$ cat config.mk
export PLATFORM = ihp-sg13g2
export DESIGN_NAME = zx_sound_ports_n
export DESIGN_NICKNAME = d
export VERILOG_FILES = /design/src/rtl/zx_sound_ports_n.sv
export SDC_FILE = /design/constraint.sdc
export NUM_CORES = 1
export LEC_CHECK = 0
export ABC_AREA = 1
export BUFFER_PORTS_ARGS = -buffer_cell sg13g2_buf_2
export CORE_AREA = 18 18 81 84
export DETAILED_ROUTE_END_ITERATION = 6
export DIE_AREA = 0 0 99 102
export PLACE_DENSITY = 0.61
export SLEW_MARGIN = 5
export SYNTH_ARGS = -nofsm -noshare
export SYNTH_HDL_FRONTEND = slang
export SYNTH_SLANG_ARGS = --single-unit
$ cat constraint.sdc
create_clock -name cpu_clock -period 0.8 [get_ports cpu_clock]
set_input_delay 0.12 -clock cpu_clock [delete_from_list [all_inputs] [get_ports cpu_clock]]
set_output_delay 0.12 -clock cpu_clock [all_outputs]
set_load 0.01 [all_outputs]
$ cat src/rtl/zx_sound_ports_n.sv
// zx_sound_ports_n: Z80 port decoder and sound control for the ZX sound board (TurboSound select, AY bus, beeper, covox, YM clock).
// Covox port #FB is built only when ZX_SOUND_PORTS_COVOX_EN is defined.
module zx_sound_ports_n #(
    parameter int         NUM_CHIPS  = 2,
    parameter int         YM_CLK_DIV = 2,
    parameter logic [3:0] COVOX_ADDR = 4'hB
) (
    input  logic                 cpu_clock,
    input  logic                 reset,
    input  logic [15:0]          a,
    input  logic [7:0]           d,
    input  logic                 m1,
    input  logic                 iorq,
    input  logic                 wr,
    input  logic                 rd,
    input  logic                 div_bypass,
    output logic                 bdir,
    output logic                 bc1,
    output logic [NUM_CHIPS-1:0] ym_sel,
    output logic                 ym_clock,
    output logic [7:0]           covox_data,
    output logic                 covox_strobe,
    output logic                 beeper,
    output logic                 tapeout,
    output logic                 ioge_c
);
    localparam int HALF = YM_CLK_DIV / 2;

    logic                 w_ay_addr, w_ay_hit, w_ts_code, w_ts_blk, w_ts_ok;
    logic                 w_wr_cyc, w_event, w_cov_ev, w_unused;
    logic [2:0]           w_ts_idx;
    logic                 r_wr_cyc_q, r_ym_div, r_ioge, r_beeper, r_tapeout;
    logic [3:0]           r_div_cnt;
    logic [NUM_CHIPS-1:0] r_ym_sel;

    assign w_ay_addr = a[0] & ~a[1] & a[2] & a[3] & a[13] & a[15] & m1;
    assign w_ay_hit  = w_ay_addr & ~iorq;
    assign w_ts_code = d[7:3] == 5'b11111;
    assign w_ts_idx  = 3'd7 - d[2:0];
    assign w_ts_ok   = int'(w_ts_idx) < NUM_CHIPS;
    // any 0xF8..0xFF write to #FFFD is a select byte and must never reach the AY
    assign w_ts_blk  = w_ay_hit & a[14] & ~wr & w_ts_code;
    assign w_wr_cyc  = ~iorq & ~wr & m1;
    assign w_event   = w_wr_cyc & ~r_wr_cyc_q;
    assign w_cov_ev  = w_event & (a[3:0] == COVOX_ADDR);

    assign bdir     = w_ay_hit & ~wr & ~w_ts_blk;
    assign bc1      = w_ay_hit & a[14] & (~wr | ~rd) & ~w_ts_blk;
    assign ym_sel   = r_ym_sel;
    assign ym_clock = div_bypass ? cpu_clock : r_ym_div;
    assign beeper   = r_beeper;
    assign tapeout  = r_tapeout;
    assign ioge_c   = r_ioge;

    always_ff @(posedge cpu_clock) begin
        if (reset) begin
            r_wr_cyc_q <= 1'b1;
            r_ioge     <= 1'b0;
            r_ym_sel   <= NUM_CHIPS'(1);
            r_beeper   <= 1'b0;
            r_tapeout  <= 1'b0;
            r_div_cnt  <= 4'd0;
            r_ym_div   <= 1'b0;
        end else begin
            r_wr_cyc_q <= w_wr_cyc;
            r_ioge     <= w_ay_addr;
            r_div_cnt  <= (r_div_cnt == 4'(HALF - 1)) ? 4'd0 : r_div_cnt + 4'd1;
            r_ym_div   <= (r_div_cnt == 4'(HALF - 1)) ? ~r_ym_div : r_ym_div;
            if (w_event & w_ay_hit & a[14] & w_ts_code & w_ts_ok)
                r_ym_sel <= NUM_CHIPS'(1) << w_ts_idx;
            if (w_event & ~a[0] & a[1] & a[2] & a[3]) begin
                r_beeper  <= d[4];
                r_tapeout <= d[3];
            end
        end
    end

`ifdef ZX_SOUND_PORTS_COVOX_EN
    logic [7:0] r_covox_data;
    logic       r_covox_strobe;

    always_ff @(posedge cpu_clock) begin
        if (reset) begin
            r_covox_data   <= 8'h00;
            r_covox_strobe <= 1'b0;
        end else begin
            r_covox_strobe <= w_cov_ev;
            if (w_cov_ev)
                r_covox_data <= d;
        end
    end

    assign covox_data   = r_covox_data;
    assign covox_strobe = r_covox_strobe;
    assign w_unused     = ^a[12:4];
`else
    assign covox_data   = 8'h00;
    assign covox_strobe = 1'b0;
    assign w_unused     = ^{a[12:4], w_cov_ev};
`endif
endmodule

==> impl_metrics.yaml, run 1 <==
run_status:
  status: "complete, but fails checks"
  violations: "negative setup slack"
place:
  dpl.hpwl_mm: 2.15
  io_buffer_count: 29
  gp_congestion: 0.477
sta:
  period_share: 1.07
  setup_viol: 4
  period_needed_ps: 858
  drv_fanout: 0
  max_clock_freq_ghz: 1.17
  fin_ws_ps: -58.0
  maxSlewViolCount: 0
  tightest_slew_ps: 135
  grt_setup_unrepaired: "yes"
  finalHoldViolations: 0
  finClkSkew_ps: 1.92
  max_slew_margin: 0.946
yosys:
  synthTopCellsByArea: "dfrbpq_1, nand2_1, nor2_1"
  ys_ff_latch: 11
  netlist-cell-type-count: 21
  yosysWarnings: 1
  synth.avg_cell_area_sq_um: 13.1
  synth_top_flop_cell: "dfrbpq_1"
  synth_top_cell_by_area: "dfrbpq_1"
  synth_commonest_cells: "nand2_1, dfrbpq_1, inv_1, nor2_1, buf_1"
  yosysMostFrequentCell: "nand2_1"
  synth_cells: 90
  syn_area_sq_um: 1180
  ys_seq_area_frac: 0.457
  synth.top_cell.area_share: 0.457
detailed_routing:
  initialDrtViolationCount: 53
  vias: 684
  drc: 0
  dr.pass1.iters: 4
  avgViaCountPerCell: 4.25
  drt-total-wl_mm: 2.82
  drt-wirelength-per-cell_um: 17.5
  metal2_length_mm: 1.73
  ant_nets: 0
  dr_wl_metal3_mm: 1.01
  metal4WireLength_um: 87
power:
  finalPower_mw: 1.22
  combPwrFrac: 0.125
  clockPowerShare: 0.251
  ir_drop_v: 0.00779
  power_density_nw_per_um2: 656
  seqPwrFrac: 0.624
  p_leak_nw: 139
  swShare: 0.197
  power.switching_mw: 0.240
  p_int_mw: 0.980
critical_path:
  reg2reg_from: "r_wr_cyc_q$_SDFF_PP1_"
  reg2reg_slack_ps: -10
  critical_path_class: "input port to primary output"
  end_kind: "primary output"
  critPathMaxFanout: 2
  r2r_cells: 7
  worstPathRequired_ps: 680
  cp.arrival_ps: 740
  rr_endpoint: "ym_sel[1]$_SDFFE_PP0P_"
  crit_path_start_kind: "input port"
final_layout:
  fillers: 267
  area_growth_pct: 57.7
  diodes: 0
  drive_gt1_frac: 0.354
  final_util: 0.464
  nets: 193
floorplan:
  die-width_um: 99
  die-area_sq_um: 10100
  die_h_um: 102
  start_util: 0.294
  tapCellCount: 0
  row_count: 17
  coreArea_sq_um: 4010
  pin_count: 48
global_routing:
  grtUsageTotal: 0.0426
  grt_pass1_wl_mm: 4.46
  grt_max_degree: 7
  grt_pass1_vias: 719
  overflow: 0
  antenna_found_initial: 0
worst_hold_path:
  min-delay-start: "reset"
  min_path_type: "input port to flop"
  min_to: "r_div_cnt[1]$_SDFF_PP0_"
  whs_path_depth: 2
cts:
  hold_buffers: 0
  cts.reportedPaths.clkPinSlew_ps: 70
  clk_latency_ps: 230
  cts_tree: "done"
job:
  drv_cap: 0
==> critical path, cell delays in order <==
cell,delay (ps)
buf_16,60
inv_8,20
nor2b_2,100
nand3_1,120
nand2b_1,130
nor2_1,70
nor2_1,40
buf_2,80
==> power groups by stage <==
stage | Clock [mW] | Combinational, mW | Sequential, mW
finish | 0.306 | 0.152 | 0.762
global route | 0.351 | 0.170 | 0.761
CTS | 0.316 | 0.140 | 0.760
detailed placement | 0.0324 | 0.114 | 0.775
global placement | 0.0324 | 0.112 | 0.774
floorplan | 0.0184 | 0.0638 | 0.773
==> per-stage QoR <==
stage               TNS (ps)  instance area, sq um  hold WS, ps  setup slack (ps)  std cells
finish                  -104                  1860         29.4             -58.0        161
global route            -474                  1860         3.91             -99.8        161
CTS                     -104                  1820         18.5             -60.6        160
detailed placement      -273                  1590          261             -78.5        140
global placement        -220                  1590          261             -67.4        140
floorplan                  0                  1310          179              80.8        108
==> cells in the final DEF, fill, tap and decap left out, types with 5 or more instances in the layout <==
| cell | instances |
|---|---|
| buf_1 | 25 |
| buf_2 | 34 |
| dfrbpq_1 | 11 |
| inv_1 | 9 |
| nand2_1 | 10 |
| nand2_2 | 5 |
| nand3_1 | 7 |
| nor2_1 | 8 |
| tiehi | 11 |
| tielo | 9 |
==> timing repair <==
action	CTS	global route
setup buffers	14	3
pin swaps	4	5
gates cloned	0	0
gates resized for setup	9	9
setup endpoints to repair	7	9
==> how the worst max path moves through the flow <==
stage / startpoint / endpoint / slack [ps] / cells after the start
floorplan: r_wr_cyc_q$_SDFF_PP1_ / ym_sel[1]$_SDFFE_PP0P_ / 80 / 6
detailed placement: a[1] / bc1 / -80 / 8
global placement: a[1] / bc1 / -70 / 8
CTS: a[1] / bc1 / -60 / 8
global route: a[1] / bc1 / -100 / 8
finish: a[1] / bc1 / -60 / 8
==> area by class of cell <==
type | count | area (sq um) | area share
multi-input cells | 55 | 521 | 0.280
repair buffers | 55 | 504 | 0.271
clock inverters | 1 | 5.44 | 0.00293
clock buffers | 6 | 54.4 | 0.0293
flip-flops and latches | 11 | 539 | 0.290
inverters | 13 | 90.7 | 0.0488
tie cells | 20 | 145 | 0.0780
==> state kept, by name, indices dropped and copies added, names as in the netlist <==
signal	flops
ioge_c	1
beeper	1
ym_sel	2
tapeout	1
r_div_cnt	4
r_wr_cyc_q	1
r_ym_div	1
==> logic make-up after synthesis <==
kind of cell / Yosys count / share of synthesized area
simple gates: 49 / 0.363
flops: 11 / 0.457
buf+inv: 22 / 0.122
compound gates: 6 / 0.0462
other cells: 2 / 0.0123
==> per-layer routing <==
metal / part of all wire / up-vias / GRT usage
Metal2: 0.61 / 271 / 0.114
Metal5: 0 / - / 0
Metal1: - / 401 / -
Metal4: 0.031 / 0 / 0.00376
Metal3: 0.36 / 12 / 0.0587
Note: power is estimated with default switching activity, not from simulation.
==> run 2, diff against run 1 <==
--- a/config.mk
+++ b/config.mk
@@ -5,12 +5,12 @@
 export SDC_FILE = /design/constraint.sdc
 export NUM_CORES = 1
 export LEC_CHECK = 0
-export ABC_AREA = 1
-export BUFFER_PORTS_ARGS = -buffer_cell sg13g2_buf_2
+export ABC_AREA = 0
 export CORE_AREA = 18 18 81 84
 export DETAILED_ROUTE_END_ITERATION = 6
 export DIE_AREA = 0 0 99 102
-export PLACE_DENSITY = 0.61
+export DONT_BUFFER_PORTS = 1
+export PLACE_DENSITY = 0.45
 export SLEW_MARGIN = 5
 export SYNTH_ARGS = -nofsm -noshare
 export SYNTH_HDL_FRONTEND = slang
==> run 2 against run 1 <==
  * The flow still finishes with violations (negative setup slack)
  * Critical path depth shrank 2
  * Clock-buffer cell count is the same
  * Cell area shrank 24%
  * Sequential share of layout area grew 9.1 points
  * First-iteration DRC count shrank 72%
  * Synthesized area shrank 2.8%
  * Utilization shrank 11 points
  * Maximum frequency grew 5.6%
  * Flip-flop and latch count is the same
  * Setup slack gained 45 ps
  * Critical path type unchanged
  * Critical endpoint is now bdir
  * Largest cell class unchanged
==> impl_metrics.yaml, run 2 <==
floorplan:
  die_h_um: 102
  tapCellCount: 0
  coreArea_sq_um: 4010
  row_count: 17
  die-width_um: 99
  start_util: 0.286
  die-area_sq_um: 10100
  pin_count: 48
yosys:
  ys_ff_latch: 11
  synth_compound_gate_area_share: 0.0396
  synthSimpleGateAreaFrac: 0.302
  netlist-cell-type-count: 26
  synth.avg_cell_area_sq_um: 15.9
  synth_comb_area_leader: "simple AND/OR/NAND/NOR gates"
  synth_top_cell_by_area: "dfrbpq_1"
  ys_seq_area_frac: 0.470
  syn_area_sq_um: 1150
  synth_cells: 72
  synthTopCellsByArea: "dfrbpq_1, buf_1, mux2_1"
  synth_xor_area_frac: 0.0506
  synth_top_flop_cell: "dfrbpq_1"
  synth_commonest_cells: "dfrbpq_1, buf_1, nor2_1, nor3_1, nand3_1"
  yosysWarnings: 1
  synth.top_cell.area_share: 0.470
  yosysMostFrequentCell: "dfrbpq_1"
  synth_mux_area_frac: 0.0475
global_routing:
  grtUsageTotal: 0.0358
  grt_max_degree: 9
  grt_pass1_wl_mm: 3.69
  grt_pass1_vias: 586
  overflow: 0
  antenna_found_initial: 0
power:
  combPwrFrac: 0.054
  clockPowerShare: 0.282
  p_int_mw: 0.927
  power_density_nw_per_um2: 785
  p_leak_nw: 163
  power.switching_mw: 0.186
  swShare: 0.167
  seqPwrFrac: 0.664
  finalPower_mw: 1.11
  ir_drop_v: 0.00286
sta:
  max_clock_freq_ghz: 1.23
  hold_slack_ps: 40.5
  grt_setup_unrepaired: "yes"
  tightest_slew_ps: 172
  finClkSkew_ps: 7.17
  max_slew_margin: 0.931
  finalHoldViolations: 0
  maxSlewViolCount: 0
  setup_viol: 3
  fin_ws_ps: -12.8
  period_needed_ps: 813
  period_share: 1.02
  drv_fanout: 0
final_layout:
  fin_cells: 101
  regMostFlops: "r_div_cnt"
  diodes: 0
  layout_commonest_cell: "tiehi"
  final_cell_mix: "tiehi, dfrbpq_1, tielo, buf_2, buf_1"
  largest_reg_flops: 4
  drive_gt1_frac: 0.178
  area_growth_pct: 23.7
  nets: 133
detailed_routing:
  initialDrtViolationCount: 15
  drc: 0
  dr.pass1.iters: 3
  avgViaCountPerCell: 5.07
  vias: 512
  ant_nets: 0
  drt-total-wl_mm: 2.32
  drt-wirelength-per-cell_um: 23.0
cts:
  cts_tree: "done"
  clk_latency_ps: 230
  cts.reportedPaths.clkPinSlew_ps: 70
critical_path:
  path_delay_family: "simple AND/OR/NAND/NOR gates"
  critical_path_class: "input port to primary output"
  crit_path_start_kind: "input port"
  cp_num_buf_inv: 3
  worstPathRequired_ps: 680
  reg2reg_from: "r_wr_cyc_q$_SDFF_PP1_"
  critPathSlowestCell: "nor4_2"
  cp-startpoint: "a[0]"
  cp.arrival_ps: 690
  end_kind: "primary output"
  cpMostUsedCell: "buf_2"
  path_cells: "nand3_1 > nor4_2 > buf_2 > inv_2 > nor3_2 > buf_2"
  slowest_delay_ps: 140
  critPathMaxFanout: 3
run_status:
  violations: "negative setup slack"
  status: "complete, but fails checks"
place:
  io_buffer_count: 0
  gp_congestion: 0.554
  dpl.hpwl_mm: 1.95
  dp.cells: 90
worst_hold_path:
  min-delay-start: "m1"
  min_path_type: "input port to flop"
job:
  drv_cap: 0
## run 2: changes by cell type in the layout (fill, tap and decap cells not counted), moves of 6 or more
cell / previous run / this run
inv_1: 9 / 3
nand2_1: 10 / 2
buf_1: 25 / 7
buf_2: 34 / 9
## run 2: cell families (layout without fill, tap and decap cells)
| group | Yosys count | in the layout |
|---|---|---|
| AOI/OAI and AO/OA | 5 | 5 |
| xor gates and xnor gates | 4 | 4 |
| buffers and inverters | 13 | 24 |
| DFF | 11 | 11 |
| muxes | 3 | 3 |
| other | 2 | 20 |
| and+or+nand+nor | 34 | 34 |
## run 2: cell type report
cell class | instances | area (sq um)
Clock buffer | 6 | 54.4
Clock inverter | 1 | 5.44
Fill cell | 277 | 2590
Inverter | 3 | 18.1
Multi-Input combinational cell | 46 | 512
Sequential cell | 11 | 541
Tie cell | 20 | 145
Timing Repair Buffer | 14 | 143
## run 2: final timing paths
| kind | end | slack [ps] | cells past startpoint |
|---|---|---|---|
| worst max-delay path | bdir | -10 | 6 |
| worst min-delay path | ioge_c$_SDFF_PP0_ | 40 | 3 |
| worst max register to register | ym_sel[1]$_SDFFE_PP0P_ | 0 | 4 |
| worst min register to register | r_ym_div$_SDFFE_PP0P_ | 330 | 2 |
## run 2: repair_timing
| action | in CTS | in global routing |
|---|---|---|
| hold endpoints to repair | 8 | 1 |
| pin swaps | 0 | 3 |
| gates resized for setup | 4 | 1 |
| setup endpoints to repair | 3 | 6 |
| setup buffers | 1 | 0 |
| hold buffers | 3 | 1 |
## run 2: power by group through the flow
| stage | clock network, mW | registers (mW) | logic, mW |
|---|---|---|---|
| global placement | 0.0235 | 0.751 | 0.0410 |
| finish | 0.314 | 0.739 | 0.0604 |
| detailed placement | 0.0235 | 0.752 | 0.0420 |
| floorplan | 0.0235 | 0.751 | 0.0462 |
| CTS | 0.324 | 0.739 | 0.0556 |
| global route | 0.358 | 0.738 | 0.0679 |
## run 2: metal layers
metal | track usage | wire [um]
Metal3 | 0.0569 | 1050
Metal2 | 0.0893 | 1270
Metal5 | 0 | 0
Metal4 | 0 | 6
## run 2: metrics by stage
stage | worst slack (ps) | instance area, sq um | setup TNS [ps] | util
6_report | -12.8 | 1420 | -17.4 | 0.354
2_1_floorplan | -10.9 | 1280 | -21.3 | -
3_5_place_dp | -64.7 | 1280 | -174 | 0.319
4_1_cts | -20.4 | 1410 | -60.0 | 0.352
5_1_grt | -103 | 1420 | -281 | 0.354
3_3_place_gp | -49.7 | 1280 | -112 | 0.319
## run 2: worst register-to-register path, stage by stage (launching register included)
cell and delay, ps:
dfrbpq_2 200, nor4_2 110, nand4_1 140, buf_2 120, mux2_1 130
==> run 3, diff against run 2 <==
--- a/config.mk
+++ b/config.mk
@@ -7,6 +7,7 @@
 export LEC_CHECK = 0
 export ABC_AREA = 0
 export CORE_AREA = 18 18 81 84
+export CTS_BUF_LIST = sg13g2_buf_4 sg13g2_buf_8
 export DETAILED_ROUTE_END_ITERATION = 6
 export DIE_AREA = 0 0 99 102
 export DONT_BUFFER_PORTS = 1
==> run 3 against run 2 <==
  * The flow still finishes with violations (negative setup slack)
  * Clock-buffer cell count unchanged
  * Total power increased by 12%
  * Global-route usage stayed put
  * Die area did not move
  * Setup slack unchanged
  * Flip-flop and latch count is the same
  * Critical path type unchanged
  * Largest power group unchanged
==> impl_metrics.yaml, run 3 (same netlist as run 2, synthesis figures left out) <==
final_layout:
  diodes: 0
  regMostFlops: "r_div_cnt"
  final_cell_mix: "tiehi, dfrbpq_1, tielo"
  fillers: 274
  area_growth_pct: 25.8
  nets: 133
  largest_reg_flops: 4
  drive_gt1_frac: 0.178
  layout_commonest_cell: "tiehi"
sta:
  period_needed_ps: 813
  setup_viol: 1
  fin_ws_ps: -12.8
  finalHoldViolations: 0
  maxSlewViolCount: 0
  max_slew_margin: 0.933
  setup-tns-final_ps: -12.8
  drv_fanout: 0
  period_share: 1.02
  hold_slack_ps: 23.7
  tightest_slew_ps: 168
  finClkSkew_ps: 4.02
  max_clock_freq_ghz: 1.23
  grt_setup_unrepaired: "yes"
floorplan:
  pin_count: 48
  row_count: 17
  die-width_um: 99
  start_util: 0.286
  die-area_sq_um: 10100
  coreArea_sq_um: 4010
  tapCellCount: 0
  die_h_um: 102
detailed_routing:
  drt-wirelength-per-cell_um: 23.2
  dr_wl_metal3_mm: 1.06
  avgViaCountPerCell: 5.10
  drc: 0
  ant_nets: 0
  dr.pass1.iters: 3
  initialDrtViolationCount: 16
  metal4WireLength_um: 0
  drt-total-wl_mm: 2.34
  metal2_length_mm: 1.28
  vias: 515
global_routing:
  grt_pass1_wl_mm: 3.69
  grt_max_degree: 10
  grt_pass1_vias: 587
  grtUsageTotal: 0.0358
  antenna_found_initial: 0
  overflow: 0
cts:
  cts.reportedPaths.clkPinSlew_ps: 40
  clk_latency_ps: 250
  cts_tree: "done"
critical_path:
  critical_path_class: "input port to primary output"
  cpMostUsedCell: "buf_2"
  path_cells: "nand3_1 > nor4_2 > buf_2 > inv_2 > nor3_2 > buf_2"
  critPathMaxFanout: 3
  crit_path_start_kind: "input port"
  cp.arrival_ps: 690
  critPathSlowestCell: "nor4_2"
  r2r_cells: 4
  worstPathRequired_ps: 680
  slowest_delay_ps: 140
  end_kind: "primary output"
run_status:
  violations: "negative setup slack"
  status: "complete, but fails checks"
power:
  ir_drop_v: 0.00193
  p_leak_nw: 162
  power_density_nw_per_um2: 867
worst_hold_path:
  whs_path_depth: 2
  min_path_type: "input port to flop"
place:
  io_buffer_count: 0
  dpl.hpwl_mm: 1.95
  gp_congestion: 0.554
job:
  drv_cap: 0
[run 3: changes by cell type in the layout (fill, tap and decap cells not counted), sizes merged]
cell and delta:
buf +1, dlygate4sd3 -1
[run 3: through the flow]
stage	total power [mW]	area, sq um	utilization	cells	worst slack, ps
6_report	1.25	1440	0.360	101	-12.8
5_1_grt	1.30	1440	0.360	101	-103
4_1_cts	1.26	1440	0.360	101	-20.4
3_5_place_dp	0.817	1280	0.319	90	-64.7
3_3_place_gp	0.816	1280	0.319	90	-49.7
2_1_floorplan	0.820	1280	-	90	-10.9
[run 3: what timing repair did]
action | in CTS | in global routing
gates resized for setup | 4 | 1
pin swaps | 0 | 3
setup endpoints to repair | 3 | 6
gates cloned | 0 | 0
setup buffers | 1 | 0
hold buffers | 3 | 0
endpoints found under the hold margin | 9 | 0
[run 3: worst paths after layout]
| path | slack, ps | endpoint | startpoint |
|---|---|---|---|
| setup reg to reg | 0 | ym_sel[1]$_SDFFE_PP0P_ | r_wr_cyc_q$_SDFF_PP1_ |
| hold reg to reg | 330 | r_ym_div$_SDFFE_PP0P_ | r_ym_div$_SDFFE_PP0P_ |
| setup / recovery | -10 | bdir | a[0] |
| hold / removal | 20 | r_wr_cyc_q$_SDFF_PP1_ | wr |
[run 3: power breakdown]
group	internal [mW]	total, mW	switching, mW
clock	0.290	0.448	0.157
sequential	0.741	0.744	0.00300
combinational	0.0245	0.0589	0.0344
[run 3: final cells by class]
type                    instances  area (sq um)  share of cell area
inverters                       3          18.1              0.0126
flip-flops and latches         11           541               0.375
clock buffers                   6          87.1              0.0604
multi-input cells              46           512               0.355
repair buffers                 14           134              0.0931
clock inverters                 1          5.44             0.00377
tie cells                      20           145               0.101
[run 3: worst max-delay path: cells and delay by family]
kind,cells,cell delay (ps)
and+or+nand+nor,3,330
buffers and inverters,3,250
[run 3: layer usage]
| layer | global-route usage | vias up | share of wire |
|---|---|---|---|
| Metal1 | - | 281 | - |
| Metal2 | 0.0884 | 234 | 0.55 |
| Metal3 | 0.0576 | 0 | 0.45 |
| Metal4 | 0 | 0 | 0 |
| Metal5 | 0 | - | 0 |
